**src/rtl/cache_mem_arbiter.sv**
```systemverilog
// cache_mem_arbiter: shares one sram-like memory port between I-cache and D-cache, D-priority with I starvation guard
module cache_mem_arbiter #(
  parameter int MAX_D_STREAK = 4,
  parameter int STREAK_W = 3
) (
  input  logic        clk,
  input  logic        rst,
  input  logic        i_req,
  input  logic        i_wr,
  input  logic [1:0]  i_size,
  input  logic [31:0] i_addr,
  input  logic [31:0] i_wdata,
  output logic [31:0] i_rdata,
  output logic        i_addr_ok,
  output logic        i_data_ok,
  input  logic        d_req,
  input  logic        d_wr,
  input  logic [1:0]  d_size,
  input  logic [31:0] d_addr,
  input  logic [31:0] d_wdata,
  output logic [31:0] d_rdata,
  output logic        d_addr_ok,
  output logic        d_data_ok,
  output logic        m_req,
  output logic        m_wr,
  output logic [1:0]  m_size,
  output logic [31:0] m_addr,
  output logic [31:0] m_wdata,
  input  logic [31:0] m_rdata,
  input  logic        m_addr_ok,
  input  logic        m_data_ok
);
  typedef enum logic [2:0] {IDLE, AR_I, AR_D, DW_I, DW_D} state_t;
  state_t state, state_nxt;
  logic [STREAK_W-1:0] streak;
  logic at_max, force_i, sel_i;
  assign at_max = streak == STREAK_W'(MAX_D_STREAK);
  assign force_i = (MAX_D_STREAK != 0) && at_max;
  // state register, cleared asynchronously so an in-flight transaction is abandoned
  always_ff @(posedge clk or negedge rst)
    if (!rst) state <= IDLE;
    else state <= state_nxt;
  // next state: one outstanding transaction, address phase locked to the granted master
  always_comb begin
    state_nxt = state;
    case (state)
      IDLE: if (i_req | d_req) state_nxt = sel_i ? (m_addr_ok ? DW_I : AR_I) : (m_addr_ok ? DW_D : AR_D);
      AR_I: state_nxt = !i_req ? IDLE : m_addr_ok ? DW_I : AR_I;
      AR_D: state_nxt = !d_req ? IDLE : m_addr_ok ? DW_D : AR_D;
      DW_I, DW_D: state_nxt = m_data_ok ? IDLE : state;
      default: state_nxt = IDLE;
    endcase
  end
  // outputs: grant mux, handshake routing to the granted master only; m_req is forced low during reset
  always_comb begin
    sel_i = (state == AR_I) | (state == DW_I) | ((state == IDLE) & i_req & (~d_req | force_i));
    m_req = rst & ((state == IDLE) ? (i_req | d_req) : (state == AR_I) ? i_req : (state == AR_D) ? d_req : 1'b0);
    m_wr = sel_i ? i_wr : d_wr;
    m_size = sel_i ? i_size : d_size;
    m_addr = sel_i ? i_addr : d_addr;
    m_wdata = sel_i ? i_wdata : d_wdata;
    i_addr_ok = m_addr_ok & m_req & sel_i;
    d_addr_ok = m_addr_ok & m_req & ~sel_i;
    i_data_ok = m_data_ok & (state == DW_I);
    d_data_ok = m_data_ok & (state == DW_D);
    i_rdata = m_rdata;
    d_rdata = m_rdata;
  end
  // streak of D wins over a waiting I; saturates at the limit and clears on any I acceptance
  always_ff @(posedge clk or negedge rst)
    if (!rst) streak <= '0;
    else if (i_addr_ok) streak <= '0;
    else if (d_addr_ok && i_req && !at_max) streak <= streak + 1'b1;
endmodule

```
**config.mk**
```make
export PLATFORM = asap7
export DESIGN_NAME = cache_mem_arbiter
export DESIGN_NICKNAME = d
export VERILOG_FILES = /design/src/rtl/cache_mem_arbiter.sv
export SDC_FILE = /design/constraint.sdc
export NUM_CORES = 1
export LEC_CHECK = 0
export BUFFER_PORTS_ARGS = -buffer_cell BUFx2_ASAP7_75t_R
export CORE_MARGIN = 1.2
export CORE_UTILIZATION = 29
export CORNER = WC
export DETAILED_ROUTE_END_ITERATION = 7
export GPL_TIMING_DRIVEN = 0
export HOLD_SLACK_MARGIN = 6.0
export PLACE_DENSITY = 0.74
export REMOVE_ABC_BUFFERS = 1
export SETUP_SLACK_MARGIN = 40.0
export SLEW_MARGIN = 30
export SYNTH_ARGS = -nofsm -noshare
export SYNTH_HDL_FRONTEND = slang
export SYNTH_SLANG_ARGS = --single-unit
```
**constraint.sdc**
```tcl
# times in ps, capacitances in fF
create_clock -name clk -period 1390 [get_ports clk]
set_clock_uncertainty 15 [all_clocks]
set_input_delay 417 -clock clk [delete_from_list [all_inputs] [get_ports clk]]
set_output_delay 417 -clock clk [all_outputs]
set_load 5 [all_outputs]
```
## Word level (Yosys, flattened, before mapping)

Index checks and enable logic that the tools add are counted.

- RAM bits: 0
- Bits in read-only memories: 0
- Latch bits: 0
- Word-level logic and storage cells: 48
- Register bits: 6
- Memories: 0

- Add/subtract/negate cells: 1
- Bitwise logic cells: 14
- Magnitude comparators: 0
- Reduce and logical (&&, ||, !) cells: 7
- Equal/unequal tests: 7
- Multiply operators: 0
- Divide/modulo/power cells: 0
- Multiplexer cells: 17
- Shifts and indexed selects: 0

Operators by type and width:

| cell | count |
|---|---|
| 2-to-1 mux 32 bit | 2 |
| 2-to-1 mux 3 bit | 7 |
| one-hot mux 3 bit (4 select lines) | 1 |
| AND 1 bit | 8 |
| equality test 3 x 2 -> 1 bit, second input constant | 2 |
| equality test 3 bit, second input constant | 2 |
| 2-to-1 mux 2 bit | 3 |
| 2-to-1 mux 1 bit | 4 |
| OR 1 bit | 4 |
| adder 3 x 1 -> 3 bit, second input constant | 1 |
| equality test 3 x 1 -> 1 bit, second input constant | 1 |
| logical NOT 3 bit | 1 |
| logical AND 1 bit | 2 |
| != test 2 x 1 -> 1 bit, second input constant | 1 |
| != test 2 bit, second input constant | 1 |
| inverter 1 bit | 2 |
| AND reduction 2 bit | 1 |
| nonzero test 2 bit | 1 |
| OR reduction 2 bit | 1 |
| logical NOT 1 bit | 1 |

## Longest topological paths before layout

Gate-level depths: netlist of the first run.

- Depth in word-level cells: 11
- Depth in mapped cells: 8
- Depth with buffers taken out: 5

## Worst setup path after synthesis of the first run

OpenSTA, ideal clock, no wires.

- Path type: input-to-output
- Start point: input port i_req
- End point: output port m_addr[28]
- Stages on the path: 8
- Setup slack: 269.0 ps
- Arrival: 689.0 ps
- Buffers on the path: 3
- Data required time: 958.0 ps
- Cell sequence: BUFx6f INVx1 OR3x1 OAI22x1 BUFx6f BUFx6f AND2x2 AO21x2

- Word-level cells in the longest chain between the ends: 4

Ends and longest elaborated chain:

| element | RTL line | text |
|---|---|---|
| start, declared | 8 | `input logic i_req,` |
| AND 1 bit (2 in series) | 56 | `sel_i = (state == AR_I) \| (state == DW_I) \| ((state == IDLE) & i_req & (~d_req \| force_i));` |
| OR 1 bit | 56 |  |
| 2-to-1 mux 32 bit | 60 | `m_addr = sel_i ? i_addr : d_addr;` |
| end, declared | 27 | `output logic [31:0] m_addr,` |

No other way between the ends.

## Worst setup path in the final report of the first run

- Start point: input port i_req
- End point: output port m_addr[10]

The elaborated chain is that of the path after synthesis.

==> metrics.yaml, run 1 <==
outcome:
  status: "finished clean"
timing:
  fmax_mhz: 785
  report.final.slew_viol_count: 0
  worstMarginPinSlew_ps: 132
  hold_viol_final: 0
  setup_viol: 0
  rsz0062_at_grt: "false"
  setup_slack_ps: 117
  min_period_ps: 1273
  fin_crit_sh_pct: 91.6
  slew_headroom_pct: 58.8
routing:
  m2_length_um: 328
  routedWlPerCell_um: 2.43
  first_pass_iters: 5
  drc: 0
  via_per_inst: 6.33
  drt-initial-drc-count: 65
  ant_nets: 0
  vias: 3096
  wl_um: 1190
  wl_m4_um: 269
  m3_length_um: 324
place:
  gp_congestion: 0.567
  numPortBuffers: 211
  place_hpwl_um: 1070
  placed_cell_area_um2: 37.8
  dp_slack_ps: 115
  dp_cells: 486
finish:
  nFillCells: 464
  final_common_cell: "BUFx2"
  final_nets: 595
  final_util_pct: 44.3
  layout-drive-gt1-share_pct: 75.1
  antenna_cells: 0
  instances_no_fill: 489
  area_growth_pct: 47.9
  fin_area_um2: 38.0
  final_cell_mix: "BUFx2 (214), AND2x2 (71), AO21x1 (63), AO21x2 (11), INVx1 (8)"
clock_network:
  cts_resized: 0
  hold_buffers: 0
  cts_tree: "done"
  path_clk_slew_ps: 18
  clock_path_buffers: 2
  cts_setup_buffers: 0
  cts_root_buffer: "BUFx2"
  numCtsBuffers: 3
  clkLatencyLatePin_ps: 52
  clock-sinks: 6
  cts_max_level: 1
pwr:
  p_int_w: 0.0000647
  p_leak_nw: 492
  power_frac_comb_pct: 91.9
  seq_power_share_pct: 6.0
  p_clk_share_pct: 2.1
  ir_drop_uv: 1100
  p_per_area_nw_per_um2: 3750
  switchingPower_w: 0.0000773
  sw_frac_of_total_pct: 54.3
  fin_total_pwr_w: 0.000142
critical_path:
  cp-start-kind: "input pin"
  path_max_fanout: 10
  required_ps: 958
  criticalPathCategory: "input pin to primary output"
  critPathArrivalTime_ps: 841
  worstSetupEndpointType: "primary output"
  crit_chain: "BUFx2, INVx1, OR3x1, OAI22x1, BUFx3, BUFx3, BUFx3, AND2x2, AO21x1, BUFx2"
  critical_path.most_common_cell: "BUFx3"
  cp_slowest_cell: "BUFx3"
  max_stage_delay_ps: 60
global_route:
  grt_pass1_vias: 3124
  overflow: 0
  grt_usage_pct: 9.36
  grt_pass1_wl_um: 1630
  grt_max_degree: 20
logic_synthesis:
  synthCells: 275
  synth.avg_cell_area_um2: 0.0934
  synth.cell_area_um2: 25.7
  synth_seq_cells: 6
  seq_area_frac_synth_pct: 8.86
  ys_types: 26
  yosysWarnings: 1
die:
  dieArea_um2: 139
  std_cell_rows: 34
  die_y_um: 11.8
  io_pins: 308
  start_util_pct: 29.9
  core_um2: 85.8
  die_w_um: 11.8
hold_path:
  min_path_type: "flop to flop"
flow_run:
  drv_cap: 0
## layout make-up
| class | count | area [µm²] | area share, % |
|---|---|---|---|
| multi-input combinational | 175 | 16.1 | 42.4 |
| tie | 6 | 0.262 | 0.691 |
| inverter | 9 | 0.408 | 1.07 |
| clock buffer | 3 | 0.219 | 0.576 |
| timing repair buffer | 222 | 16.7 | 44.0 |
| sequential | 6 | 2.27 | 5.99 |
| tap | 68 | 1.98 | 5.22 |
## critical path: cells and delay by family
| kind | cells | cell delay, ps |
|---|---|---|
| buffers and inverters | 6 | 251 |
| AND/OR/NAND/NOR | 2 | 87 |
| AO/OA/AOI/OAI | 2 | 81 |
## power by group through the flow
stage	sequential (W)	combinational (W)	clock [W]
after floorplan	0.00000825	0.0000922	0
after global placement	0.00000854	0.000128	0
after detailed placement	0.00000857	0.000132	0
after CTS	0.00000851	0.000132	0.00000297
after global routing	0.00000868	0.000136	0.00000323
final	0.00000855	0.000131	0.00000301
## sequential cells by signal, indices dropped and copies added (netlist names)
| register | count |
|---|---|
| streak | 3 |
| state | 3 |
## metal layers
metal | up-vias | GRT usage (%)
M7 | - | 0
M6 | 4 | 5.81
M5 | 56 | 6.40
M4 | 219 | 9.35
M3 | 339 | 12.5
M2 | 1347 | 16.1
M1 | 1131 | -
## synthesized netlist by cell type, drive strengths merged
cell type  instances  area, µm²
INV                9      0.408
DFFASRHQN          6       2.27
TIEHI              1     0.0437
NOR2               1     0.0875
AO22               1      0.131
AND2              71       6.21
OA22               1      0.146
OA21               2      0.204
OAI21              2      0.233
OR3                2      0.175
BUF               84       6.84
AND3               7      0.612
OA31               1      0.219
AND5               1      0.117
OA211              3      0.350
AO21              74       6.63
OAI22              1      0.146
NAND2              4      0.408
AO32               2      0.233
AND4               2      0.204
## per-stage QoR
| stage | TNS, ps | hold slack (ps) |
|---|---|---|
| floorplan | 0 | 100 |
| global placement | -3436 | 105 |
| CTS | 0 | 107 |
| global route | 0 | 112 |
| finish | 0 | 107 |
| detailed placement | 0 | 107 |
## path summary, 6_finish.rpt
path | cells after the start | end | startpoint | slack (ps)
max | 10 | m_addr[10] | i_req | 117
min | 2 | streak[0]$_DFFE_PN0P_ | streak[0]$_DFFE_PN0P_ | 107
max reg2reg | 4 | streak[1]$_DFFE_PN0P_ | state[0]$_DFFE_PN0P_ | 970
min reg2reg | 2 | streak[0]$_DFFE_PN0P_ | streak[0]$_DFFE_PN0P_ | 107
max in group asynchronous | 1 | state[2]$_DFFE_PN0P_ | rst | 997
min in group asynchronous | 1 | streak[2]$_DFFE_PN0P_ | rst | 347
## cells by family after synthesis
group / count (synthesis) / synth area share, %
AOI/OAI and AO/OA: 87 / 32.3
other: 1 / 0.170
and+or+nand+nor: 88 / 30.4
DFF: 6 / 8.86
buffers and inverters: 93 / 28.2
(Power assumes the default switching activity.)
==> inputs of run 2 (changes only) <==
REMOVE_ABC_BUFFERS = not set   (was 1)
==> metrics.yaml, run 2 (same netlist as run 1, synthesis figures left out) <==
outcome:
  status: "finished clean"  # unchanged
place:
  place_hpwl_um: 1190  # was 1070 µm
  placed_cell_area_um2: 47.9  # was 37.8 µm²
  numPortBuffers: 274  # was 211
  gp_congestion: 0.595  # was 0.567
  dp_slack_ps: 209  # was 115 ps
die:
  core_um2: 85.8  # unchanged
  start_util_pct: 29.9  # unchanged
  io_pins: 308  # unchanged
  dieArea_um2: 139  # unchanged
  die_y_um: 11.8  # unchanged
  std_cell_rows: 34  # unchanged
  die_w_um: 11.8  # unchanged
finish:
  final_cell_mix: "BUFx2 (348), AND2x2 (71), AO21x1 (63), AO21x2 (11), INVx1 (8)"  # was BUFx2 (214), AND2x2 (71), AO21x1 (63), AO21x2 (11), INVx1 (8)
  final_common_cell: "BUFx2"  # unchanged
  regArea_um2: 2.27  # unchanged
  fin_area_um2: 48.1  # was 38.0 µm²
  layout-drive-gt1-share_pct: 81.1  # was 75.1%
  reg_top3: "state (3), streak (3)"  # unchanged
  multiInputGateArea_um2: 16.1  # unchanged
  antenna_cells: 0  # unchanged
  nFillCells: 502  # was 464
  final_nets: 731  # was 595
  area_growth_pct: 87.2  # was 47.9%
routing:
  vias: 3565  # was 3096
  drc: 0  # unchanged
  routedWlPerCell_um: 2.07  # was 2.43 µm
  first_pass_iters: 3  # was 5
  wl_um: 1290  # was 1190 µm
  via_per_inst: 5.70  # was 6.33
  ant_nets: 0  # unchanged
  drt-initial-drc-count: 81  # was 65
timing:
  setup_slack_ps: 210  # was 117 ps
  setup_viol: 0  # unchanged
  hold_viol_final: 0  # unchanged
  worstMarginPinSlew_ps: 106  # was 132 ps
  fin_crit_sh_pct: 84.9  # was 91.6%
  slew_headroom_pct: 67.0  # was 58.8%
  min_period_ps: 1180  # was 1273 ps
  report.final.slew_viol_count: 0  # unchanged
  fmax_mhz: 847  # was 785 MHz
  setup_tns_ps: 0  # unchanged
  rsz0062_at_grt: "false"  # unchanged
global_route:
  grt_pass1_vias: 3518  # was 3124
  overflow: 0  # unchanged
  grt_max_degree: 11  # was 20
  grt_pass1_wl_um: 1810  # was 1630 µm
  grt_usage_pct: 10.2  # was 9.36%
critical_path:
  path_max_fanout: 10  # unchanged
  cp-start-kind: "input pin"  # unchanged
  criticalPathCategory: "input pin to primary output"  # unchanged
  cp_slowest_cell: "OAI22x1"  # was BUFx3
  worstSetupEndpointType: "primary output"  # unchanged
  crit_chain: "BUFx6f, INVx1, OR3x1, OAI22x1, BUFx6f, BUFx6f, AND2x2, AO21x2, BUFx2"  # was BUFx2, INVx1, OR3x1, OAI22x1, BUFx3, BUFx3, BUFx3, AND2x2, AO21x1, BUFx2
  r2r_start: "state[2]$_DFFE_PN0P_"  # was state[0]$_DFFE_PN0P_
  worstSetupStartpoint: "i_req"  # unchanged
  required_ps: 958  # about the same
  critical_path.most_common_cell: "BUFx6f"  # was BUFx3
  critPathArrivalTime_ps: 748  # was 841 ps
  max_stage_delay_ps: 55  # was 60 ps
clock_network:
  clock-sinks: 6  # unchanged
  hold_buffers: 0  # unchanged
  cts_max_level: 1  # unchanged
  cts_setup_buffers: 0  # unchanged
  clkLatencyLatePin_ps: 52  # about the same
  path_clk_slew_ps: 18  # about the same
  cts_tree: "done"  # unchanged
  cts_root_buffer: "BUFx2"  # unchanged
  numCtsBuffers: 3  # unchanged
  clock_path_buffers: 2  # unchanged
  cts_resized: 0  # unchanged
pwr:
  p_per_area_nw_per_um2: 3240  # was 3750 nW/µm²
  p_leak_nw: 628  # was 492 nW
  fin_total_pwr_w: 0.000156  # was 0.000142 W
  ir_drop_uv: 711  # was 1100 µV
hold_path:
  hold_start: "streak[2]$_DFFE_PN0P_"  # was streak[0]$_DFFE_PN0P_
  min_path_type: "flop to flop"  # unchanged
flow_run:
  drv_cap: 0  # unchanged
[run 2: changes by cell type in the layout (fill, tap and decap cells not counted)]
cell,delta
BUFx2,+134
BUFx12f,+1
BUFx10,-1
BUFx4f,-3
BUFx3,+2
BUFx6f,+3
[run 2: layout make-up]
type                    count  area share, %
plain buffers              84           14.2
clock buffers               3          0.455
well taps                  68           4.12
repair buffers            274           41.6
inverters                   9          0.849
tie cells                   6          0.546
flip-flops and latches      6           4.73
multi-input cells         175           33.5
[run 2: power breakdown]
group           total (W)  switching (W)  internal [W]
clock network  0.00000301     0.00000131    0.00000170
registers      0.00000723     0.00000143    0.00000579
logic            0.000146      0.0000815     0.0000635
total            0.000156      0.0000843     0.0000710
[run 2: layer usage]
metal  up-vias  global-route usage [%]  wire length (µm)
M1        1403                       -                 -
M2        1622                    18.1               380
M3         360                    19.1               509
M4         180                    6.28               218
M5           0                    7.17               184
M6           0                       0                 0
M7           -                       0                 0
[run 2: critical path, delay by kind of cell]
family,cells,cell delay [ps]
AOI/OAI and AO/OA,2,78
buffers and inverters,5,165
and+or+nand+nor,2,84
[run 2: final timing paths]
path | end | slack (ps) | cells after the start
setup / recovery | m_addr[28] | 210 | 9
hold / removal | streak[2]$_DFFE_PN0P_ | 108 | 2
setup reg to reg | streak[0]$_DFFE_PN0P_ | 959 | 7
hold reg to reg | streak[2]$_DFFE_PN0P_ | 108 | 2
max in group asynchronous | state[0]$_DFFE_PN0P_ | 998 | 1
min in group asynchronous | streak[1]$_DFFE_PN0P_ | 346 | 1
[run 2: per-stage QoR]
| step | utilization [%] | cells | hold WS (ps) |
|---|---|---|---|
| floorplan | - | 280 | 100 |
| global placement | 55.8 | 622 | 107 |
| detailed placement | 55.8 | 622 | 108 |
| CTS | 56.1 | 625 | 108 |
| global route | 56.1 | 625 | 113 |
| finish | 56.1 | 625 | 108 |
==> inputs of run 3 (changes only) <==
PLACE_DENSITY = 0.77   (was 0.74)
clock period = 990 ps   (was 1390 ps; I/O delays follow)
==> metrics.yaml, run 3 (same netlist as run 1, synthesis figures left out) <==
die:
  std_cell_rows: 34  # unchanged
  die_w_um: 11.8  # unchanged
  io_pins: 308  # unchanged
  dieArea_um2: 139  # unchanged
  core_um2: 85.8  # unchanged
  die_y_um: 11.8  # unchanged
  start_util_pct: 29.9  # unchanged
critical_path:
  criticalPathCategory: "input pin to primary output"  # unchanged
  worstSetupEndpointType: "primary output"  # unchanged
  required_ps: 678  # was 958 ps
  critPathArrivalTime_ps: 610  # was 748 ps
  path_max_fanout: 10  # unchanged
  cp-start-kind: "input pin"  # unchanged
hold_path:
  min_path_type: "flop to flop"  # unchanged
timing:
  slew_headroom_pct: 67.3  # was 67.0%
  rsz0062_at_grt: "false"  # unchanged
  fmax_mhz: 1080
  worstMarginPinSlew_ps: 105  # was 106 ps
  setup_tns_ps: 0  # unchanged
  hold_viol_final: 0  # unchanged
  holdWs_ps: 108  # about the same
  setup_viol: 0  # unchanged
  fin_crit_sh_pct: 93.1
  report.final.slew_viol_count: 0  # unchanged
  min_period_ps: 922
outcome:
  status: "finished clean"  # unchanged
routing:
  vias: 3526  # was 3565
  drc: 0  # unchanged
  ant_nets: 0  # unchanged
  wl_um: 1230  # was 1290 µm
  drt-initial-drc-count: 54  # was 81
  routedWlPerCell_um: 1.96  # was 2.07 µm
  via_per_inst: 5.61  # was 5.70
  first_pass_iters: 3  # unchanged
pwr:
  p_leak_nw: 633  # was 628 nW
  p_per_area_nw_per_um2: 4560  # was 3240 nW/µm²
  fin_total_pwr_w: 0.000220  # was 0.000156 W
  ir_drop_uv: 1060  # was 711 µV
clock_network:
  numCtsBuffers: 3  # unchanged
  path_clk_slew_ps: 18  # about the same
  clkLatencyLatePin_ps: 53  # was 52 ps
  cts_root_buffer: "BUFx2"  # unchanged
  clock-sinks: 6  # unchanged
  cts_max_level: 1  # unchanged
  cts_tree: "done"  # unchanged
  clock_path_buffers: 2  # unchanged
  hold_buffers: 0  # unchanged
global_route:
  overflow: 0  # unchanged
  grt_pass1_vias: 3431  # was 3518
  grt_pass1_wl_um: 1720  # was 1810 µm
  grt_usage_pct: 9.58  # was 10.2%
  grt_max_degree: 11  # unchanged
flow_run:
  drv_cap: 0  # unchanged
finish:
  antenna_cells: 0  # unchanged
  final_cell_mix: "BUFx2 (349), AND2x2 (71), AO21x1 (63), AO21x2 (11)"  # was BUFx2 (348), AND2x2 (71), AO21x1 (63), AO21x2 (11), INVx1 (8)
  final_common_cell: "BUFx2"  # unchanged
  final_nets: 734  # was 731
  area_growth_pct: 88.2  # was 87.2%
  layout-drive-gt1-share_pct: 81.3  # was 81.1%
  fin_area_um2: 48.3  # was 48.1 µm²
  instances_no_fill: 628  # was 625
  reg_top3: "state (3), streak (3)"  # unchanged
place:
  placed_cell_area_um2: 47.9  # unchanged
  numPortBuffers: 274  # unchanged
  place_hpwl_um: 1130  # was 1190 µm
  dp_cells: 622  # unchanged
  gp_congestion: 0.562  # was 0.595
[run 3: changes by cell type in the layout (fill, tap and decap cells not counted), sizes merged]
cell  delta
BUF      +3
[run 3: worst max-delay path, stage by stage]
cell and delay, ps:
BUFx6f 22, INVx1 16, OR3x1 52, OA22x2 45
BUFx6f 33, BUFx2 50, AO21x2 47, BUFx2 43
[run 3: per-stage QoR]
| step | setup slack, ps | utilization [%] |
|---|---|---|
| floorplan | 109 | - |
| global placement | 49.1 | 55.8 |
| detailed placement | 47.2 | 55.8 |
| CTS | 45.8 | 56.1 |
| global route | 56.7 | 56.3 |
| finish | 68.3 | 56.3 |
[run 3: layout make-up]
cell class,count,area [µm²]
Timing Repair Buffer,277,20.2
Sequential cell,6,2.27
Tap cell,68,1.98
Clock buffer,3,0.219
Buffer,84,6.84
Tie cell,6,0.262
Inverter,9,0.408
Fill cell,538,37.4
Multi-Input combinational cell,175,16.1
[run 3: final timing paths]
path                                             from                     to  slack (ps)  cells after the start
worst max-delay path                            i_req             m_wdata[5]          68                      8
worst min-delay path            streak[2]$_DFFE_PN0P_  streak[2]$_DFFE_PN0P_         108                      2
worst max register to register   state[2]$_DFFE_PN0P_  streak[0]$_DFFE_PN0P_         561                      7
worst min register to register  streak[2]$_DFFE_PN0P_  streak[2]$_DFFE_PN0P_         108                      2
max in group asynchronous                         rst   state[2]$_DFFE_PN0P_         718                      1
min in group asynchronous                         rst  streak[1]$_DFFE_PN0P_         226                      1
[run 3: what timing repair did]
item	in CTS	in global routing
gates resized for setup	0	0
setup buffers	0	3
endpoints found under the setup margin	0	10
hold endpoints to repair	0	0
[run 3: metal layers]
metal | up-vias | share of wire (%) | GRT usage (%) | routed length [µm]
M7 | - | 0 | 0 | 0
M6 | 0 | 0 | 0 | 0
M5 | 0 | 14 | 6.87 | 170
M4 | 172 | 16 | 5.01 | 202
M3 | 381 | 38 | 17.1 | 471
M2 | 1564 | 31 | 18.6 | 388
M1 | 1409 | - | - | -
[run 3: report_power, final]
part | internal (W) | total, W | switching, W
clock | 0.00000238 | 0.00000426 | 0.00000187
combinational | 0.0000908 | 0.000206 | 0.000114
sequential | 0.00000813 | 0.0000101 | 0.00000198
